## src/rtl/isa_tx_scheduler_if.sv

```systemverilog
// Requester handshake plus ring write port of the outbound TX scheduler.
// master = scheduler side; slave = requesters, ring RAM and consumer pointer side.
interface isa_tx_scheduler_if #(
  parameter int NREQ = 4,
  parameter int AW   = 13
);
  logic [NREQ-1:0]   req;
  logic [8*NREQ-1:0] tag;
  logic [8*NREQ-1:0] data;
  logic [NREQ-1:0]   ack;
  logic [AW-1:0]     rd_ptr;
  logic              wr_en;
  logic [AW-1:0]     wr_addr;
  logic [7:0]        wr_data;

  modport master (
    input  req, tag, data, rd_ptr,
    output ack, wr_en, wr_addr, wr_data
  );

  modport slave (
    output req, tag, data, rd_ptr,
    input  ack, wr_en, wr_addr, wr_data
  );
endinterface

```

## src/rtl/isa_tx_scheduler.sv

```systemverilog
// Round-robin writer of ISA capture events (tag byte, data byte) into the outbound ring; ISA_TX_STATS_EN adds peak level.
// Latency: req sampled in IDLE at N -> tag written N+1, data + ack N+2, next arbitration N+4.
// Backpressure: no grant while fewer than 2 free slots; requests wait, chrdy_hold stalls the ISA bus.
module isa_tx_scheduler #(
  parameter int NREQ     = 4,
  parameter int AW       = 13,
  parameter int HI_WM    = 2000,
  parameter int STALL_WM = 8000
) (
  input  logic               clk,
  input  logic               rst_n,
  isa_tx_scheduler_if.master bus,
  input  logic               i_stats_clr,
  output logic [AW-1:0]      o_level,
  output logic               o_hi_wm,
  output logic               o_chrdy_hold,
  output logic [AW-1:0]      o_peak_level
);
  localparam int            GW         = (NREQ > 1) ? $clog2(NREQ) : 1;
  localparam logic [AW-1:0] HI_WM_L    = AW'(HI_WM);
  localparam logic [AW-1:0] STALL_WM_L = AW'(STALL_WM);
  localparam logic [AW-1:0] ONE        = AW'(1);
  localparam logic [AW-1:0] TWO        = AW'(2);
  localparam logic [GW-1:0] LAST_RST   = GW'(NREQ - 1);

  typedef enum logic [1:0] {S_IDLE, S_TAG, S_DATA, S_GAP} state_t;

  state_t          r_state;
  logic [AW-1:0]   r_wp;
  logic [GW-1:0]   r_last;
  logic [GW-1:0]   r_gnt;
  logic [7:0]      r_data_g;
  logic [NREQ-1:0] r_ack;
  logic            r_wr_en;
  logic [AW-1:0]   r_wr_addr;
  logic [7:0]      r_wr_data;
  logic [AW-1:0]   r_level;
  logic            r_hi_wm;
  logic            r_chrdy_hold;

  logic [AW-1:0]   w_level;
  logic [AW-1:0]   w_free;
  logic            w_room;
  logic            w_gnt_vld;
  logic [GW-1:0]   w_gnt;
  logic [7:0]      w_tag_sel;
  logic [7:0]      w_data_sel;

  // One slot is always kept empty so that wp == rd_ptr unambiguously means empty.
  assign w_level = r_wp - bus.rd_ptr;
  assign w_free  = {AW{1'b1}} - w_level;
  assign w_room  = (w_free >= TWO);

  // Scan last+NREQ down to last+1 so the nearest requester after last wins.
  always_comb begin
    logic [GW-1:0] v_idx;
    w_gnt_vld = 1'b0;
    w_gnt     = '0;
    v_idx     = '0;
    for (int k = NREQ; k >= 1; k--) begin
      v_idx = GW'((int'(r_last) + k) % NREQ);
      if (bus.req[v_idx]) begin
        w_gnt_vld = 1'b1;
        w_gnt     = v_idx;
      end
    end
  end

  always_comb begin
    w_tag_sel  = '0;
    w_data_sel = '0;
    for (int c = 0; c < NREQ; c++) begin
      if (w_gnt == GW'(c)) begin
        w_tag_sel  = bus.tag[8*c +: 8];
        w_data_sel = bus.data[8*c +: 8];
      end
    end
  end

  // Write strobes are prepared one state ahead so they leave the block registered.
  always_ff @(posedge clk or negedge rst_n) begin
    if (!rst_n) begin
      r_state   <= S_IDLE;
      r_wp      <= '0;
      r_last    <= LAST_RST;
      r_gnt     <= '0;
      r_data_g  <= '0;
      r_ack     <= '0;
      r_wr_en   <= 1'b0;
      r_wr_addr <= '0;
      r_wr_data <= '0;
    end else begin
      r_ack   <= '0;
      r_wr_en <= 1'b0;
      case (r_state)
        S_IDLE: begin
          if (w_gnt_vld && w_room) begin
            r_gnt     <= w_gnt;
            r_data_g  <= w_data_sel;
            r_wr_en   <= 1'b1;
            r_wr_addr <= r_wp;
            r_wr_data <= w_tag_sel;
            r_state   <= S_TAG;
          end
        end
        S_TAG: begin
          r_wp         <= r_wp + ONE;
          r_wr_en      <= 1'b1;
          r_wr_addr    <= r_wp + ONE;
          r_wr_data    <= r_data_g;
          r_ack[r_gnt] <= 1'b1;
          r_state      <= S_DATA;
        end
        S_DATA: begin
          r_wp    <= r_wp + ONE;
          r_last  <= r_gnt;
          r_state <= S_GAP;
        end
        S_GAP: begin
          r_state <= S_IDLE;
        end
        default: begin
          r_state <= S_IDLE;
        end
      endcase
    end
  end

  always_ff @(posedge clk or negedge rst_n) begin
    if (!rst_n) begin
      r_level      <= '0;
      r_hi_wm      <= 1'b0;
      r_chrdy_hold <= 1'b0;
    end else begin
      r_level      <= w_level;
      r_hi_wm      <= (w_level >= HI_WM_L);
      r_chrdy_hold <= (w_level >= STALL_WM_L);
    end
  end

`ifdef ISA_TX_STATS_EN
  logic [AW-1:0] r_peak_level;

  always_ff @(posedge clk or negedge rst_n) begin
    if (!rst_n) begin
      r_peak_level <= '0;
    end else if (i_stats_clr) begin
      r_peak_level <= r_level;
    end else if (r_level > r_peak_level) begin
      r_peak_level <= r_level;
    end
  end

  assign o_peak_level = r_peak_level;
`else
  logic w_unused_stats_clr;
  assign w_unused_stats_clr = i_stats_clr;
  assign o_peak_level       = '0;
`endif

  assign bus.ack      = r_ack;
  assign bus.wr_en    = r_wr_en;
  assign bus.wr_addr  = r_wr_addr;
  assign bus.wr_data  = r_wr_data;
  assign o_level      = r_level;
  assign o_hi_wm      = r_hi_wm;
  assign o_chrdy_hold = r_chrdy_hold;
endmodule

```

## src/flat_wrapper.sv

```systemverilog
// flat-port wrapper written by rule: the top's interface ports become plain ports
module isa_tx_scheduler_flat 
#(
  parameter int NREQ     = 4,
  parameter int AW       = 13,
  parameter int HI_WM    = 2000,
  parameter int STALL_WM = 8000
)
  (clk, rst_n, i_stats_clr, o_level, o_hi_wm, o_chrdy_hold, o_peak_level, bus_req, bus_tag, bus_data, bus_rd_ptr, bus_ack, bus_wr_en, bus_wr_addr, bus_wr_data);
  isa_tx_scheduler_if #(.NREQ(NREQ), .AW(AW)) bus_i ();
  input  logic clk;
  input  logic rst_n;
  input  logic i_stats_clr;
  output logic [AW-1:0] o_level;
  output logic o_hi_wm;
  output logic o_chrdy_hold;
  output logic [AW-1:0] o_peak_level;
  input wire logic [$bits(bus_i.req)-1:0] bus_req;
  input wire logic [$bits(bus_i.tag)-1:0] bus_tag;
  input wire logic [$bits(bus_i.data)-1:0] bus_data;
  input wire logic [$bits(bus_i.rd_ptr)-1:0] bus_rd_ptr;
  output wire logic [$bits(bus_i.ack)-1:0] bus_ack;
  output wire logic [$bits(bus_i.wr_en)-1:0] bus_wr_en;
  output wire logic [$bits(bus_i.wr_addr)-1:0] bus_wr_addr;
  output wire logic [$bits(bus_i.wr_data)-1:0] bus_wr_data;
  assign bus_i.req = bus_req;
  assign bus_i.tag = bus_tag;
  assign bus_i.data = bus_data;
  assign bus_i.rd_ptr = bus_rd_ptr;
  assign bus_ack = bus_i.ack;
  assign bus_wr_en = bus_i.wr_en;
  assign bus_wr_addr = bus_i.wr_addr;
  assign bus_wr_data = bus_i.wr_data;
  isa_tx_scheduler #(.NREQ(NREQ), .AW(AW), .HI_WM(HI_WM), .STALL_WM(STALL_WM)) u_core (.clk(clk), .rst_n(rst_n), .bus(bus_i), .i_stats_clr(i_stats_clr), .o_level(o_level), .o_hi_wm(o_hi_wm), .o_chrdy_hold(o_chrdy_hold), .o_peak_level(o_peak_level));
endmodule
```

## config.mk

```make
export PLATFORM = asap7
export DESIGN_NAME = isa_tx_scheduler_flat
export DESIGN_NICKNAME = d
export VERILOG_FILES = /design/src/rtl/isa_tx_scheduler_if.sv /design/src/rtl/isa_tx_scheduler.sv /design/src/flat_wrapper.sv
export SDC_FILE = /design/constraint.sdc
export NUM_CORES = 1
export LEC_CHECK = 0
export BUFFER_PORTS_ARGS = -buffer_cell BUFx2_ASAP7_75t_R
export CAP_MARGIN = 20
export CORE_ASPECT_RATIO = 1.4
export CORE_MARGIN = 2
export CORE_UTILIZATION = 50
export CORNER = TC
export CTS_BUF_LIST = BUFx16f_ASAP7_75t_R
export DETAILED_ROUTE_END_ITERATION = 8
export GPL_TIMING_DRIVEN = 1
export PLACE_DENSITY_LB_ADDON = 0.2
export RECOVER_POWER = 50
export SETUP_SLACK_MARGIN = 50.0
export SYNTH_ARGS = -nofsm -noshare
export SYNTH_HDL_FRONTEND = slang
export SYNTH_SLANG_ARGS = --single-unit
```

## constraint.sdc

```tcl
# times in ps, capacitances in fF
create_clock -name clk -period 630 [get_ports clk]
set_clock_uncertainty 10 [all_clocks]
set_input_delay 126 -clock clk [delete_from_list [all_inputs] [get_ports clk]]
set_output_delay 126 -clock clk [all_outputs]
set_load 2 [all_outputs]
```

Word level (Yosys, flattened, before mapping)
Index checks and enable logic that the tools add are counted.
Storage, ports and cells
  bits in registers: 68
  latch bits: 0
  bits in writable memories: 0
  bits in read-only memories: 0
  output and inout port bits: 54
  logic and storage cells: 78
  memories kept: 0
Operators by class
  add/sub/neg operators: 7
  $mul: 0
  div/mod/pow operators: 0
  magnitude comparators: 9
  eq/ne operators: 7
  shift operators: 0
  muxes and demuxes: 35
  bitwise operators: 0
  reduce and logical (&&, ||, !) cells: 8
Operators by type and width (count)
  $mux W8: 9
  $pmux W13 S2: 1
  $pmux W8 S2: 1
  $lt A2 B3 Y1 const B: 5
  $add A13 B1 Y13 const B: 1
  $ge A13 B11 Y1 const B: 1
  $ge A13 B13 Y1 const B: 1
  $ge A13 B2 Y1 const B: 1
  $mux W13: 1
  $sub A13 B13 Y13: 1
  $sub A13 B13 Y13 const A: 1
  $mux W1: 10
  $mux W2: 5
  $bmux W1 S2: 4
  $eq A2 B2 Y1 const B: 4
  $pmux W2 S4: 1
  $add A2 B1 Y2 const B: 2
  $add A2 B2 Y2 const B: 2
  $eq A2 B1 Y1 const B: 2
  $logic_not A2 Y1: 2
  $mux W4: 1
  $reduce_and A2 Y1: 2
  $demux W1 S2: 1
  $ge A2 B1 Y1 const B: 1
  5 further kinds: 6

Depth between registers and ports, before layout
Gate-level depths: netlist of the first run.
  depth after elaboration: 14
  gate-level depth with buffers: 14
  gate-level depth less buffers: 12

Least setup slack after synthesis of the first run
OpenSTA, ideal clock, no wires.
  kind: input-to-reg
  start point: in bus_rd_ptr[0]
  end point: reg u_core.r_wr_addr[10], in the netlist u_core.bus.wr_addr[10]
  library setup time: 20.8 ps
  data arrival time: 476.2 ps
  slack: 123.0 ps
  cell stages on the path: 13
  buffers on the path: 2
  path through: AND2x2 -> FAx1 -> INVx1 -> MAJx2 -> MAJx2 -> OA21x2 -> XNOR2x2 -> AND3x1 -> AND5x2 -> BUFx6f -> BUFx12f -> OA21x2 -> OA222x2
On the way
  cells in the longest elaborated chain, start to end: 6
Ends and longest elaborated chain
  start: declaration: line flat_wrapper.sv:21  | input wire logic [$bits(bus_i.rd_ptr)-1:0] bus_rd_ptr;
  $sub A13 B13 Y13: line isa_tx_scheduler.sv:50  | assign w_level = r_wp - bus.rd_ptr;
  via u_core.w_level[6]: line isa_tx_scheduler.sv:41  | logic [AW-1:0] w_level;
  $sub A13 B13 Y13: line isa_tx_scheduler.sv:51  | assign w_free = {AW{1'b1}} - w_level;
  $ge A13 B2 Y1: line isa_tx_scheduler.sv:52  | assign w_room = (w_free >= TWO);
  $logic_and A1 B1 Y1: line isa_tx_scheduler.sv:97  | if (w_gnt_vld && w_room) begin
  $ne A2 B1 Y1 (no source line)
  $reduce_and A2 Y1 (no source line)
  end signal: assignment: line isa_tx_scheduler.sv:101  | r_wr_addr <= r_wp;
  end signal: assignment: line isa_tx_scheduler.sv:109  | r_wr_addr <= r_wp + ONE;
  end: declaration: line isa_tx_scheduler.sv:35  | logic [AW-1:0] r_wr_addr;
The timed path passes the listed nets, and every way through them passes these cells.
A chain may end at the register's enable or synchronous reset.

Worst setup path after layout of the first run
  start point: reg u_core.r_wp[0]
  end point: reg u_core.r_wr_addr[9], in the netlist u_core.bus.wr_addr[9]
On the way
  cells in the longest elaborated chain, start to end: 6
Ends and longest elaborated chain
  start: declaration: line isa_tx_scheduler.sv:29  | logic [AW-1:0] r_wp;
  start signal: assignment: line isa_tx_scheduler.sv:107  | r_wp <= r_wp + ONE;
  start signal: assignment: line isa_tx_scheduler.sv:115  | r_wp <= r_wp + ONE;
  $sub A13 B13 Y13: line isa_tx_scheduler.sv:50
  via u_core.w_level[6]: line isa_tx_scheduler.sv:41
  $sub A13 B13 Y13: line isa_tx_scheduler.sv:51
  $ge A13 B2 Y1: line isa_tx_scheduler.sv:52
  $logic_and A1 B1 Y1: line isa_tx_scheduler.sv:97
  $ne A2 B1 Y1 (no source line)
  $reduce_and A2 Y1 (no source line)
The timed path passes the listed nets, and every way through them passes these cells.

==> summary.md, run 1 <==
| Metric | Value |
|---|---|
| Post-synth top flop | DFFASRHQNx1 |
| Sequential area share after synthesis | 0.3651 |
| R2r endpoint | u_core.bus.wr_addr[9]$_DFFE_PN0P_ |
| Yosys top cell area share | 0.3651 |
| Pin count of the biggest net entering global routing | 42 |
| Max-slew headroom | 0.3545 |
| First-pass GRT wire length | around 2400 microns |
| Least-Margin Pin Slew | 206.6 ps |
| Asr flop ratio synth | 1.000 |
| Crit path max fanout | 12 |
| Clk root buf | BUFx16f |
| Pins Over Slew Limit | 0 |
| Slowest stage cell, crit path | DFFASRHQNx1 |
| Global placer's final weighted congestion | 0.5722 |
| CTS resizes | 0 |
| # diodes | 0 |
| P_leak | 58.20 nW |
| Die height | 18.06 microns |
| Stages on the worst setup path | 12 |
| Yosys warnings | 1 |
| Post-synthesis register bit count | 68 |
| Cells after synthesis | roughly 530 |
| Crit path buf inv count | 2 |
| Worst setup SP type | flop |
| CTS buffer count | 9 |
| Drt total wl | ~1500 microns |
| CTS Sinks | 68 |
| GR Util All Layers | 0.07296 |
| Ports | around 140 |
| Cell with the most instances after synthesis | INVx1 |
| Outcome | finished clean |
| Largest area contributor in the netlist | DFFASRHQNx1 |
| Number of post-CTS setup repair buffers | 0 |
| R2r setup slk | roughly 90 ps |
| Crit path time final | 539.8 ps |
| Final setup TNS | 0 ps |
| Count of final setup violators | 0 |
| Worst path cell trace | AND2x2 > FAx1 > INVx1 > MAJx2 > MAJx2 > OA21x2 > XNOR2x2 > AND3x1 > AND5x2 > BUFx3 > OA21x2 > OA222x2 |
| Crit path kind | reg -> reg |
| # H-tree levels | 3 |
| Vias | 5116 |
| Hold-fix buffers, CTS | 0 |
| Pre-antenna DRT Iters | 4 |
| Layout area overhead | 21.25% |
| Top cells by area, synth | DFFASRHQNx1 (37%), INVx1 (5.5%), NAND2x1 (5.5%), OAI21x1 (5.1%), OA211x2 (4.3%) |
| Place WS | 56.79 ps |
| IO buf count | around 120 |
| Total of max-cap violations | 0 |
| Unrepaired setup endpoints after global routing | no |
| Fin crit share | 0.8568 |
| Arr. time, crit path | 555 ps |
| CP endpoint kind | flop |
| Final-report hold violation count | 0 |
| Clk Latency, worst-skew pair | 48 ps |
| Via/cell ratio | 6.347 |
| CP startpoint | u_core.r_wp[0]$_DFFE_PN0P_ |
| DR WL/cell | 1.885 microns |
| CP endpoint | u_core.bus.wr_addr[9]$_DFFE_PN0P_ |
| Row count | 51 |
| Placeable Area | approximately 140 sq um |
| Most frequent cells after synthesis | INVx1 (88), DFFASRHQNx1 (68), NAND2x1 (44) |
| Post-DP HPWL | 1243 microns |
| Delay-heaviest family, CP | simple AND/OR/NAND/NOR gates |
| Distinct cells, synth | 45 |
| Initial Util | 0.5132 |
| R2R cell count | 12 |
| Worst-path clk slew | approximately 11 ps |
| Vias in the first global route | 5012 |
| Cell Area, Synth | 70.60 sq um |
| WP data required | roughly 650 ps |
| Die Wd | between 10 and 15 microns |
| Worst setup margin | 90.20 ps |
| Die footprint | approximately 250 sq um |
| Share of layout cells above drive strength 1 | 0.3977 |
| Util after Layout | 0.6223 |
| Worst VDD drop | roughly 3.6 mV |
| Mean Syn Cell Area | 0.1345 sq um |
| CTS tree | done |
| Initial DRC Count | roughly 110 |
| Maximum clock insertion buffer count | 2 |
| Largest stage delay, worst path | 93 ps |
| Fmax | 1853 MHz |
| Reg2reg start | u_core.r_wp[0]$_DFFE_PN0P_ |
| Power Dens Cells | 10300 nW/um^2 |
| Total grt overflow | 0 |
| NumNets Final | 784 |
| Remaining routing DRC violations | 0 |
| Hold Path Class | reg -> reg |
| Final ANT Viol Nets | 0 |
## layer usage
layer / vias up / global-route usage / wire length [microns]
M1: 2001 / - / -
M2: 2721 / 0.1329 / 493
M3: 320 / 0.1523 / 753
M4: 74 / 0.04718 / 212
M5: 0 / 0.02441 / 60
M6: 0 / 0 / 0
M7: - / 0 / 0
## final cells by class
cell class | instances | area, sq um
tie | 81 | 3.543
timing repair buffer | 129 | 9.535
fill | 769 | 51.96
inverter | 89 | 3.937
clock inverter | 7 | 0.4228
sequential | 68 | 25.78
tap | 102 | 2.974
multi-input combinational | 321 | 36.52
clock buffer | 9 | 2.887
## sequential cells by signal (all words and copies together), names as in the netlist
signal               cells
u_core.r_wp             13
u_core.bus.wr_data       8
u_core.bus.wr_addr      13
u_core.o_hi_wm           1
u_core.o_level          13
u_core.bus.ack           4
u_core.r_gnt             2
u_core.bus.wr_en         1
u_core.r_data_g          8
u_core.o_chrdy_hold      1
u_core.r_state           2
u_core.r_last            2
## where the power goes
part | internal (mW) | leakage, nW | total [mW] | switching [mW]
combinational | 0.231 | 41.5 | 0.477 | 0.246
clock | 0.100 | 4.99 | 0.157 | 0.0570
sequential | 0.203 | 11.7 | 0.248 | 0.0444
## cell usage in the layout (no fill, tap or decap), types with 9 or more instances in the layout
| cell type | n |
|---|---|
| BUFx2 | 124 |
| XNOR2x2 | 13 |
| DFFASRHQNx1 | 68 |
| AO21x1 | 18 |
| INVx1 | 88 |
| NAND2x1 | 44 |
| BUFx16f | 9 |
| AOI22x1 | 9 |
| OA211x2 | 26 |
| OR2x2 | 17 |
| AND3x1 | 11 |
| TIELOx1 | 13 |
| TIEHIx1 | 68 |
| OR3x1 | 33 |
| XOR2x2 | 15 |
| AND2x2 | 13 |
| OA21x2 | 27 |
| NOR2x1 | 13 |
| OAI21x1 | 31 |
## worst reg2reg max path: cells and delay by family (launching register included)
family / cells / stage delay, ps
AND/OR/NAND/NOR: 3 / 135
adder cells (fa/ha/maj): 3 / 94
flip-flops: 1 / 93
buffers and inverters: 2 / 62
AO/OA/AOI/OAI: 3 / 90
XOR/XNOR: 1 / 32
## stage by stage
| step | area (sq um) | power, mW | std cells | hold slack (ps) |
|---|---|---|---|---|
| 2_1_floorplan | 74.05 | 0.6644 | 604 | 47.62 |
| 3_3_place_gp | 82.44 | 0.7216 | 790 | 49.08 |
| 3_5_place_dp | 82.44 | 0.7313 | 790 | 49.62 |
| 4_1_cts | 85.75 | 0.8886 | 806 | 48.14 |
| 5_1_grt | 85.60 | 0.9158 | 806 | 47.56 |
| 6_report | 85.60 | 0.8818 | 806 | 46.66 |
## worst min-delay path by stage
stage,startpoint,endpoint,slack [ps],cells after the start
2_1_floorplan,u_core.r_data_g[0]$_DFFE_PN0P_,u_core.r_data_g[0]$_DFFE_PN0P_,48,1
3_3_place_gp,u_core.r_data_g[1]$_DFFE_PN0P_,u_core.r_data_g[1]$_DFFE_PN0P_,49,1
3_5_place_dp,u_core.r_data_g[0]$_DFFE_PN0P_,u_core.r_data_g[0]$_DFFE_PN0P_,50,1
5_1_grt,u_core.r_data_g[3]$_DFFE_PN0P_,u_core.bus.wr_data[3]$_DFFE_PN0P_,48,1
4_1_cts,u_core.r_data_g[3]$_DFFE_PN0P_,u_core.bus.wr_data[3]$_DFFE_PN0P_,48,1
6_report,u_core.r_data_g[3]$_DFFE_PN0P_,u_core.bus.wr_data[3]$_DFFE_PN0P_,47,1
## cell families (layout without fill, tap and decap cells)
group                      after synthesis  after routing  synth area share
AOI/OAI and AO/OA                      137            137            0.2398
adders and majority gates                8              8           0.01590
DFF                                     68             68            0.3651
and+or+nand+nor                        146            146            0.1950
other                                    2             81          0.001239
buffers and inverters                  134            234            0.1144
xor gates and xnor gates                30             30           0.06857
Power figures use the tool's default switching activity.
==> inputs of run 2 (changes only) <==
--- a/config.mk
+++ b/config.mk
@@ -9,7 +9,7 @@
 export CAP_MARGIN = 20
 export CORE_ASPECT_RATIO = 1.4
 export CORE_MARGIN = 2
-export CORE_UTILIZATION = 50
+export CORE_UTILIZATION = 40
 export CORNER = TC
 export CTS_BUF_LIST = BUFx16f_ASAP7_75t_R
 export DETAILED_ROUTE_END_ITERATION = 8
==> run 2 against run 1 <==
Against the previous run:
- register-to-register slack improved by 27 ps
- total power increased by 0.76%
- die area increased by 18%
- utilization decreased by 12 points
- critical path depth increased by 1
- final area increased by 0.60%
==> summary.md, run 2 (synthesis results as in run 1) <==
| Metric | Value |
|---|---|
| Outcome | finished clean (unchanged) |
| Vias | 5044 (was 5116) |
| R2r endpoint | u_core.bus.wr_addr[2]$_DFFE_PN0P_ (was u_core.bus.wr_addr[9]$_DFFE_PN0P_) |
| CTS tree | done (unchanged) |
| Number of post-CTS setup repair buffers | 0 (unchanged) |
| Finished Cell Area | 86.11 sq um (was 85.60 sq um) |
| Commonest non-fill, non-tap cell in the layout | BUFx2 (unchanged) |
| Fmax | 1927 MHz (was 1853 MHz) |
| Final setup TNS | 0 ps (unchanged) |
| Crit path kind | in -> reg (was reg -> reg) |
| First-pass GRT wire length | 2461 microns (was 2417 microns) |
| Place WS | 63.04 ps (was 56.79 ps) |
| Initial DRC Count | 99 (was 105) |
| Layout area overhead | 21.98% (was 21.25%) |
| Crit path max fanout | 14 (was 12) |
| M4 wire len | 193 microns (was 212 microns) |
| M2 wire length | 530 microns (was 493 microns) |
| Post-DP HPWL | 1280 microns (was 1243 microns) |
| Pins Over Slew Limit | 0 (unchanged) |
| Initial Util | 0.4124 (was 0.5132) |
| Hold-fix buffers, CTS | 0 (unchanged) |
| Unrepaired setup endpoints after global routing | no (unchanged) |
| Leading cell types in the layout, fill and taps excluded | BUFx2 (124), INVx1 (89), DFFASRHQNx1 (68), TIEHIx1 (68), NAND2x1 (44) (was BUFx2 (124), INVx1 (88), DFFASRHQNx1 (68), TIEHIx1 (68), NAND2x1 (44)) |
| Maximum clock insertion buffer count | 2 (unchanged) |
| Max-slew headroom | 0.2769 (was 0.3545) |
| Worst setup margin | 111.1 ps (was 90.20 ps) |
| Placeable Area | 171.2 sq um (was 137.6 sq um) |
| DP Area | 82.84 sq um (was 82.44 sq um) |
| CP endpoint kind | flop (unchanged) |
| Die height | 19.72 microns (was 18.06 microns) |
| Fin crit share | 0.8236 (was 0.8568) |
| Global placer's final weighted congestion | 0.5385 (was 0.5722) |
| Pre-antenna DRT Iters | 4 (unchanged) |
| Pin count of the biggest net entering global routing | 42 (unchanged) |
| Worst VDD drop | 4.995 mV (was 3.614 mV) |
| M3 WL | 779 microns (was 753 microns) |
| Clk root buf | BUFx16f (unchanged) |
| NumNets Final | 784 (unchanged) |
| R2R cell count | 13 (was 12) |
| Die Wd | 15.23 microns (was 14.04 microns) |
| Util after Layout | 0.5030 (was 0.6223) |
| # diodes | 0 (unchanged) |
| CTS resizes | 0 (unchanged) |
| # H-tree levels | 3 (unchanged) |
| Worst-path clk slew | 11 ps (about the same) |
| Hold Startpoint | u_core.r_data_g[0]$_DFFE_PN0P_ (was u_core.r_data_g[3]$_DFFE_PN0P_) |
| P_leak | 58.59 nW (was 58.20 nW) |
| Via/cell ratio | 6.166 (was 6.347) |
| CTS Sinks | 68 (unchanged) |
| GR Util All Layers | 0.06351 (was 0.07296) |
| Least-Margin Pin Slew | 231.4 ps (was 206.6 ps) |
| Reg2reg start | u_core.r_wp[0]$_DFFE_PN0P_ (unchanged) |
| Crit path time final | 518.9 ps (was 539.8 ps) |
| Final ANT Viol Nets | 0 (unchanged) |
| Worst Hold Path EP | u_core.bus.wr_data[0]$_DFFE_PN0P_ (was u_core.bus.wr_data[3]$_DFFE_PN0P_) |
| Total grt overflow | 0 (unchanged) |
| Share of layout cells above drive strength 1 | 0.3963 (was 0.3977) |
| Power Dens Cells | 10320 nW/um^2 (was 10300 nW/um^2) |
| Total of max-cap violations | 0 (unchanged) |
| Row count | 57 (was 51) |
| Count of final setup violators | 0 (unchanged) |
| Clk Latency, worst-skew pair | 49 ps (was 48 ps) |
| Remaining routing DRC violations | 0 (unchanged) |
| Die footprint | 300.2 sq um (was 253.6 sq um) |
| Final-report hold violation count | 0 (unchanged) |
| Drt total wl | 1567 microns (was 1519 microns) |
| WP data required | 646 ps (was 645 ps) |
| Hold Path Class | reg -> reg (unchanged) |
| CTS buffer count | 9 (unchanged) |
| IO buf count | 123 (unchanged) |
| Ports | 138 (unchanged) |
| Arr. time, crit path | 535 ps (was 555 ps) |
| DR WL/cell | 1.916 microns (was 1.885 microns) |
| Vias in the first global route | 4930 (was 5012) |
| R2r setup slk | 118 ps (was 90 ps) |
| Worst hold path depth | 1 (unchanged) |
| Worst setup SP type | input port (was flop) |
-- run 2: report_power, final --
| group | switching (mW) | total, mW | internal, mW |
|---|---|---|---|
| clock network | 0.0594 | 0.161 | 0.102 |
| logic | 0.251 | 0.483 | 0.232 |
| registers | 0.0411 | 0.244 | 0.203 |
| total | 0.351 | 0.888 | 0.537 |
-- run 2: worst max path at each step --
stage | startpoint | endpoint | slack [ps]
2_1_floorplan | bus_rd_ptr[0] | u_core.bus.wr_addr[10]$_DFFE_PN0P_ | 123
3_3_place_gp | bus_rd_ptr[0] | u_core.bus.wr_addr[2]$_DFFE_PN0P_ | 65
3_5_place_dp | bus_rd_ptr[0] | u_core.bus.wr_addr[2]$_DFFE_PN0P_ | 63
4_1_cts | bus_rd_ptr[0] | u_core.bus.wr_addr[2]$_DFFE_PN0P_ | 113
5_1_grt | bus_rd_ptr[0] | u_core.bus.wr_addr[2]$_DFFE_PN0P_ | 98
6_report | bus_rd_ptr[0] | u_core.bus.wr_addr[2]$_DFFE_PN0P_ | 111
-- run 2: area by class of cell --
class                   instances  area, sq um
clock buffers                   9        2.887
multi-input cells             321        36.52
well taps                     114        3.324
repair buffers                129        9.594
inverters                      89        3.937
fillers                       924        85.09
clock inverters                 7       0.5249
flip-flops and latches         68        25.78
tie cells                      81        3.543
-- run 2: per-layer routing --
metal | track usage | share of wire | up-vias
M6 | 0 | 0 | 0
M3 | 0.1350 | 0.50 | 261
M7 | 0 | 0 | -
M1 | - | - | 2000
M4 | 0.03919 | 0.12 | 62
M2 | 0.1157 | 0.34 | 2721
M5 | 0.01997 | 0.041 | 0
-- run 2: critical path, stage by stage --
cell     delay [ps]
BUFx2            18
AND2x2           22
FAx1             28
INVx1            19
MAJx2            32
MAJx2            33
OA21x2           29
XNOR2x2          32
AND3x1           30
AND5x2           58
BUFx3            41
OA21x2           28
OA222x2          33
-- run 2: metrics by stage --
step	power, mW	hold WS [ps]	cells
2_1_floorplan	0.6644	47.62	604
3_3_place_gp	0.7299	49.32	802
3_5_place_dp	0.7356	49.65	802
4_1_cts	0.8977	47.27	818
5_1_grt	0.9243	48.86	818
6_report	0.8885	47.31	818
==> inputs of run 3 (changes only) <==
==> constraint.sdc (replaced) <==
# times in ps, capacitances in fF
create_clock -name clk -period 505 [get_ports clk]
set_clock_uncertainty 10 [all_clocks]
set_input_delay 101 -clock clk [delete_from_list [all_inputs] [get_ports clk]]
set_output_delay 101 -clock clk [all_outputs]
set_load 2 [all_outputs]
==> run 3 against run 2 <==
Against the previous run:
- final area grew 2.6%
- critical endpoint is now u_core.bus.wr_addr[9]$_DFFE_PN0P_
- utilization is 1.3 points higher
- critical path depth fell by 2
- worst hold slack worse by 1.3 ps
- register-to-register slack lost 74 ps
==> summary.md, run 3 (synthesis results as in run 1) <==
| Metric | Value |
|---|---|
| Maximum clock insertion buffer count | 2 (unchanged) |
| Fin crit share | 0.9129 |
| IO buf count | 123 (unchanged) |
| GR Util All Layers | 0.06405 (was 0.06351) |
| Worst setup margin | 43.97 ps (was 111.1 ps) |
| CP startpoint | u_core.r_wp[0]$_DFFE_PN0P_ (was bus_rd_ptr[0]) |
| Outcome | finished clean (unchanged) |
| Leading cell types in the layout, fill and taps excluded | BUFx2 (127), INVx1 (88), DFFASRHQNx1 (68), TIEHIx1 (68), NAND2x1 (44) (was BUFx2 (124), INVx1 (89), DFFASRHQNx1 (68), TIEHIx1 (68), NAND2x1 (44)) |
| Worst setup SP type | flop (was input port) |
| Row count | 57 (unchanged) |
| Initial DRC Count | 63 (was 99) |
| Post-DP HPWL | 1340 microns (was 1280 microns) |
| Unrepaired setup endpoints after global routing | yes (was no) |
| CP endpoint kind | flop (unchanged) |
| R2r setup slk | 44 ps (was 118 ps) |
| Switching pwr | 0.4457 mW (was 0.3515 mW) |
| Commonest non-fill, non-tap cell in the layout | BUFx2 (unchanged) |
| Worst-path clk slew | 11 ps (about the same) |
| DR WL/cell | 1.924 microns (was 1.916 microns) |
| Clk root buf | BUFx16f (unchanged) |
| R2R cell count | 11 (was 13) |
| Die Wd | 15.23 microns (unchanged) |
| Util after Layout | 0.5158 (was 0.5030) |
| # H-tree levels | 3 (unchanged) |
| First-pass GRT wire length | 2480 microns (was 2461 microns) |
| CP endpoint | u_core.bus.wr_addr[9]$_DFFE_PN0P_ (was u_core.bus.wr_addr[2]$_DFFE_PN0P_) |
| Reg area | 25.78 sq um (unchanged) |
| Clk Latency, worst-skew pair | 49 ps (about the same) |
| Drt total wl | 1618 microns (was 1567 microns) |
| Crit path time final | 461.0 ps |
| CTS Sinks | 68 (unchanged) |
| Placeable Area | 171.2 sq um (unchanged) |
| Pre-antenna DRT Iters | 3 (was 4) |
| Sequential Power Share | 0.260 (was 0.275) |
| Multi-input logic area | 36.68 sq um (was 36.52 sq um) |
| Initial Util | 0.4124 (unchanged) |
| Global placer's final weighted congestion | 0.5696 (was 0.5385) |
| Hold-fix buffers, CTS | 0 (unchanged) |
| Least-Margin Pin Slew | 126.6 ps (was 231.4 ps) |
| Via/cell ratio | 6.121 (was 6.166) |
| Remaining routing DRC violations | 0 (unchanged) |
| Pins Over Slew Limit | 0 (unchanged) |
| P_leak | 62.13 nW (was 58.59 nW) |
| Power Dens Cells | 12850 nW/um^2 (was 10320 nW/um^2) |
| Crit path kind | reg -> reg (was in -> reg) |
| CTS tree | done (unchanged) |
| Place WS | -3.716 ps (was 63.04 ps) |
| Share of layout cells above drive strength 1 | 0.4195 (was 0.3963) |
| R2r endpoint | u_core.bus.wr_addr[9]$_DFFE_PN0P_ (was u_core.bus.wr_addr[2]$_DFFE_PN0P_) |
| Worst VDD drop | 6.096 mV (was 4.995 mV) |
| Max-slew headroom | 0.6045 (was 0.2769) |
| Ports | 138 (unchanged) |
| Logic pwr share | 0.562 (was 0.543) |
| Pin count of the biggest net entering global routing | 42 (unchanged) |
| Sw Ratio | 0.3926 (was 0.3956) |
| Count of final setup violators | 0 (unchanged) |
| Final ANT Viol Nets | 0 (unchanged) |
| Total grt overflow | 0 (unchanged) |
| Layout area overhead | 25.09% (was 21.98%) |
| P_int | 0.6895 mW (was 0.5370 mW) |
| Crit path max fanout | 9 (was 14) |
| Fmax | 2169 MHz |
| Hold Path Class | reg -> reg (unchanged) |
| WP data required | 521 ps (was 646 ps) |
| Reg2reg start | u_core.r_wp[0]$_DFFE_PN0P_ (unchanged) |
| Die height | 19.72 microns (unchanged) |
| Vias | 5148 (was 5044) |
| Die footprint | 300.2 sq um (unchanged) |
| Fillers | 934 (was 924) |
| Arr. time, crit path | 477 ps (was 535 ps) |
| NumNets Final | 807 (was 784) |
| Final-report hold violation count | 0 (unchanged) |
| # diodes | 0 (unchanged) |
| Vias in the first global route | 4910 (was 4930) |
| Total of max-cap violations | 0 (unchanged) |
| CTS buffer count | 9 (unchanged) |
| Clock share of power | 0.179 (was 0.182) |
[run 3: cell count changes in the layout (fill, tap and decap cells not counted), sizes merged]
cell,change
AND5,+1
BUF,+22
[run 3: per-stage QoR]
step	power (mW)	setup TNS, ps	instances	hold WS [ps]	cell area, sq um
4_1_cts	1.148	0	839	47.86	88.31
2_1_floorplan	0.8297	0	604	48.09	74.11
3_3_place_gp	0.9294	-1.804	817	49.77	84.27
3_5_place_dp	0.9377	-33.74	817	49.87	84.27
5_1_grt	1.181	0	841	49.41	88.31
6_report	1.135	0	841	46.05	88.31
[run 3: power groups by stage]
stage / logic, mW / registers, mW / clock network [mW]
finish: 0.638 / 0.295 / 0.203
global route: 0.672 / 0.299 / 0.211
CTS: 0.648 / 0.296 / 0.205
detailed placement: 0.638 / 0.300 / 0
global placement: 0.631 / 0.298 / 0
floorplan: 0.541 / 0.289 / 0
[run 3: routing by layer]
metal	vias to the layer above	wire (microns)	GRT usage
M6	0	0	0
M7	-	0	0
M2	2780	553	0.1151
M5	0	73	0.02453
M3	257	808	0.1356
M1	2050	-	-
M4	61	184	0.03760
[run 3: worst max-delay path, cell delays in order, from the launching register on]
cell,delay (ps)
DFFASRHQNx1,58
BUFx2,38
AO222x2,50
NAND3x1,27
AO211x2,44
OR4x1,21
AND3x4,29
OA21x2,28
AND5x2,51
BUFx6f,25
OA21x2,20
OA222x2,34
[run 3: final cells by class]
cell class	count	area share
Sequential cell	68	0.2919
Clock buffer	9	0.03269
Clock inverter	7	0.006109
Inverter	89	0.04458
Timing Repair Buffer	151	0.1316
Multi-Input combinational cell	322	0.4154
Tie cell	81	0.04012
Tap cell	114	0.03764
[run 3: how the worst min path moves through the flow]
stage | cells after the start | end | startpoint
6_report | 1 | u_core.bus.wr_data[2]$_DFFE_PN0P_ | u_core.r_data_g[2]$_DFFE_PN0P_
4_1_cts | 1 | u_core.bus.wr_data[2]$_DFFE_PN0P_ | u_core.r_data_g[2]$_DFFE_PN0P_
3_3_place_gp | 1 | u_core.bus.wr_data[1]$_DFFE_PN0P_ | u_core.r_data_g[1]$_DFFE_PN0P_
3_5_place_dp | 1 | u_core.bus.wr_data[2]$_DFFE_PN0P_ | u_core.r_data_g[2]$_DFFE_PN0P_
5_1_grt | 1 | u_core.bus.wr_data[2]$_DFFE_PN0P_ | u_core.r_data_g[2]$_DFFE_PN0P_
2_1_floorplan | 1 | u_core.bus.wr_data[0]$_DFFE_PN0P_ | u_core.r_data_g[0]$_DFFE_PN0P_
[run 3: what timing repair did]
action                                 in CTS  in global routing
setup endpoints to repair                  32                 20
setup buffers                               6                  0
resized for setup                           5                  2
endpoints found under the hold margin       0                  0
cloned                                      0                  2
pin swaps                                   6                  2
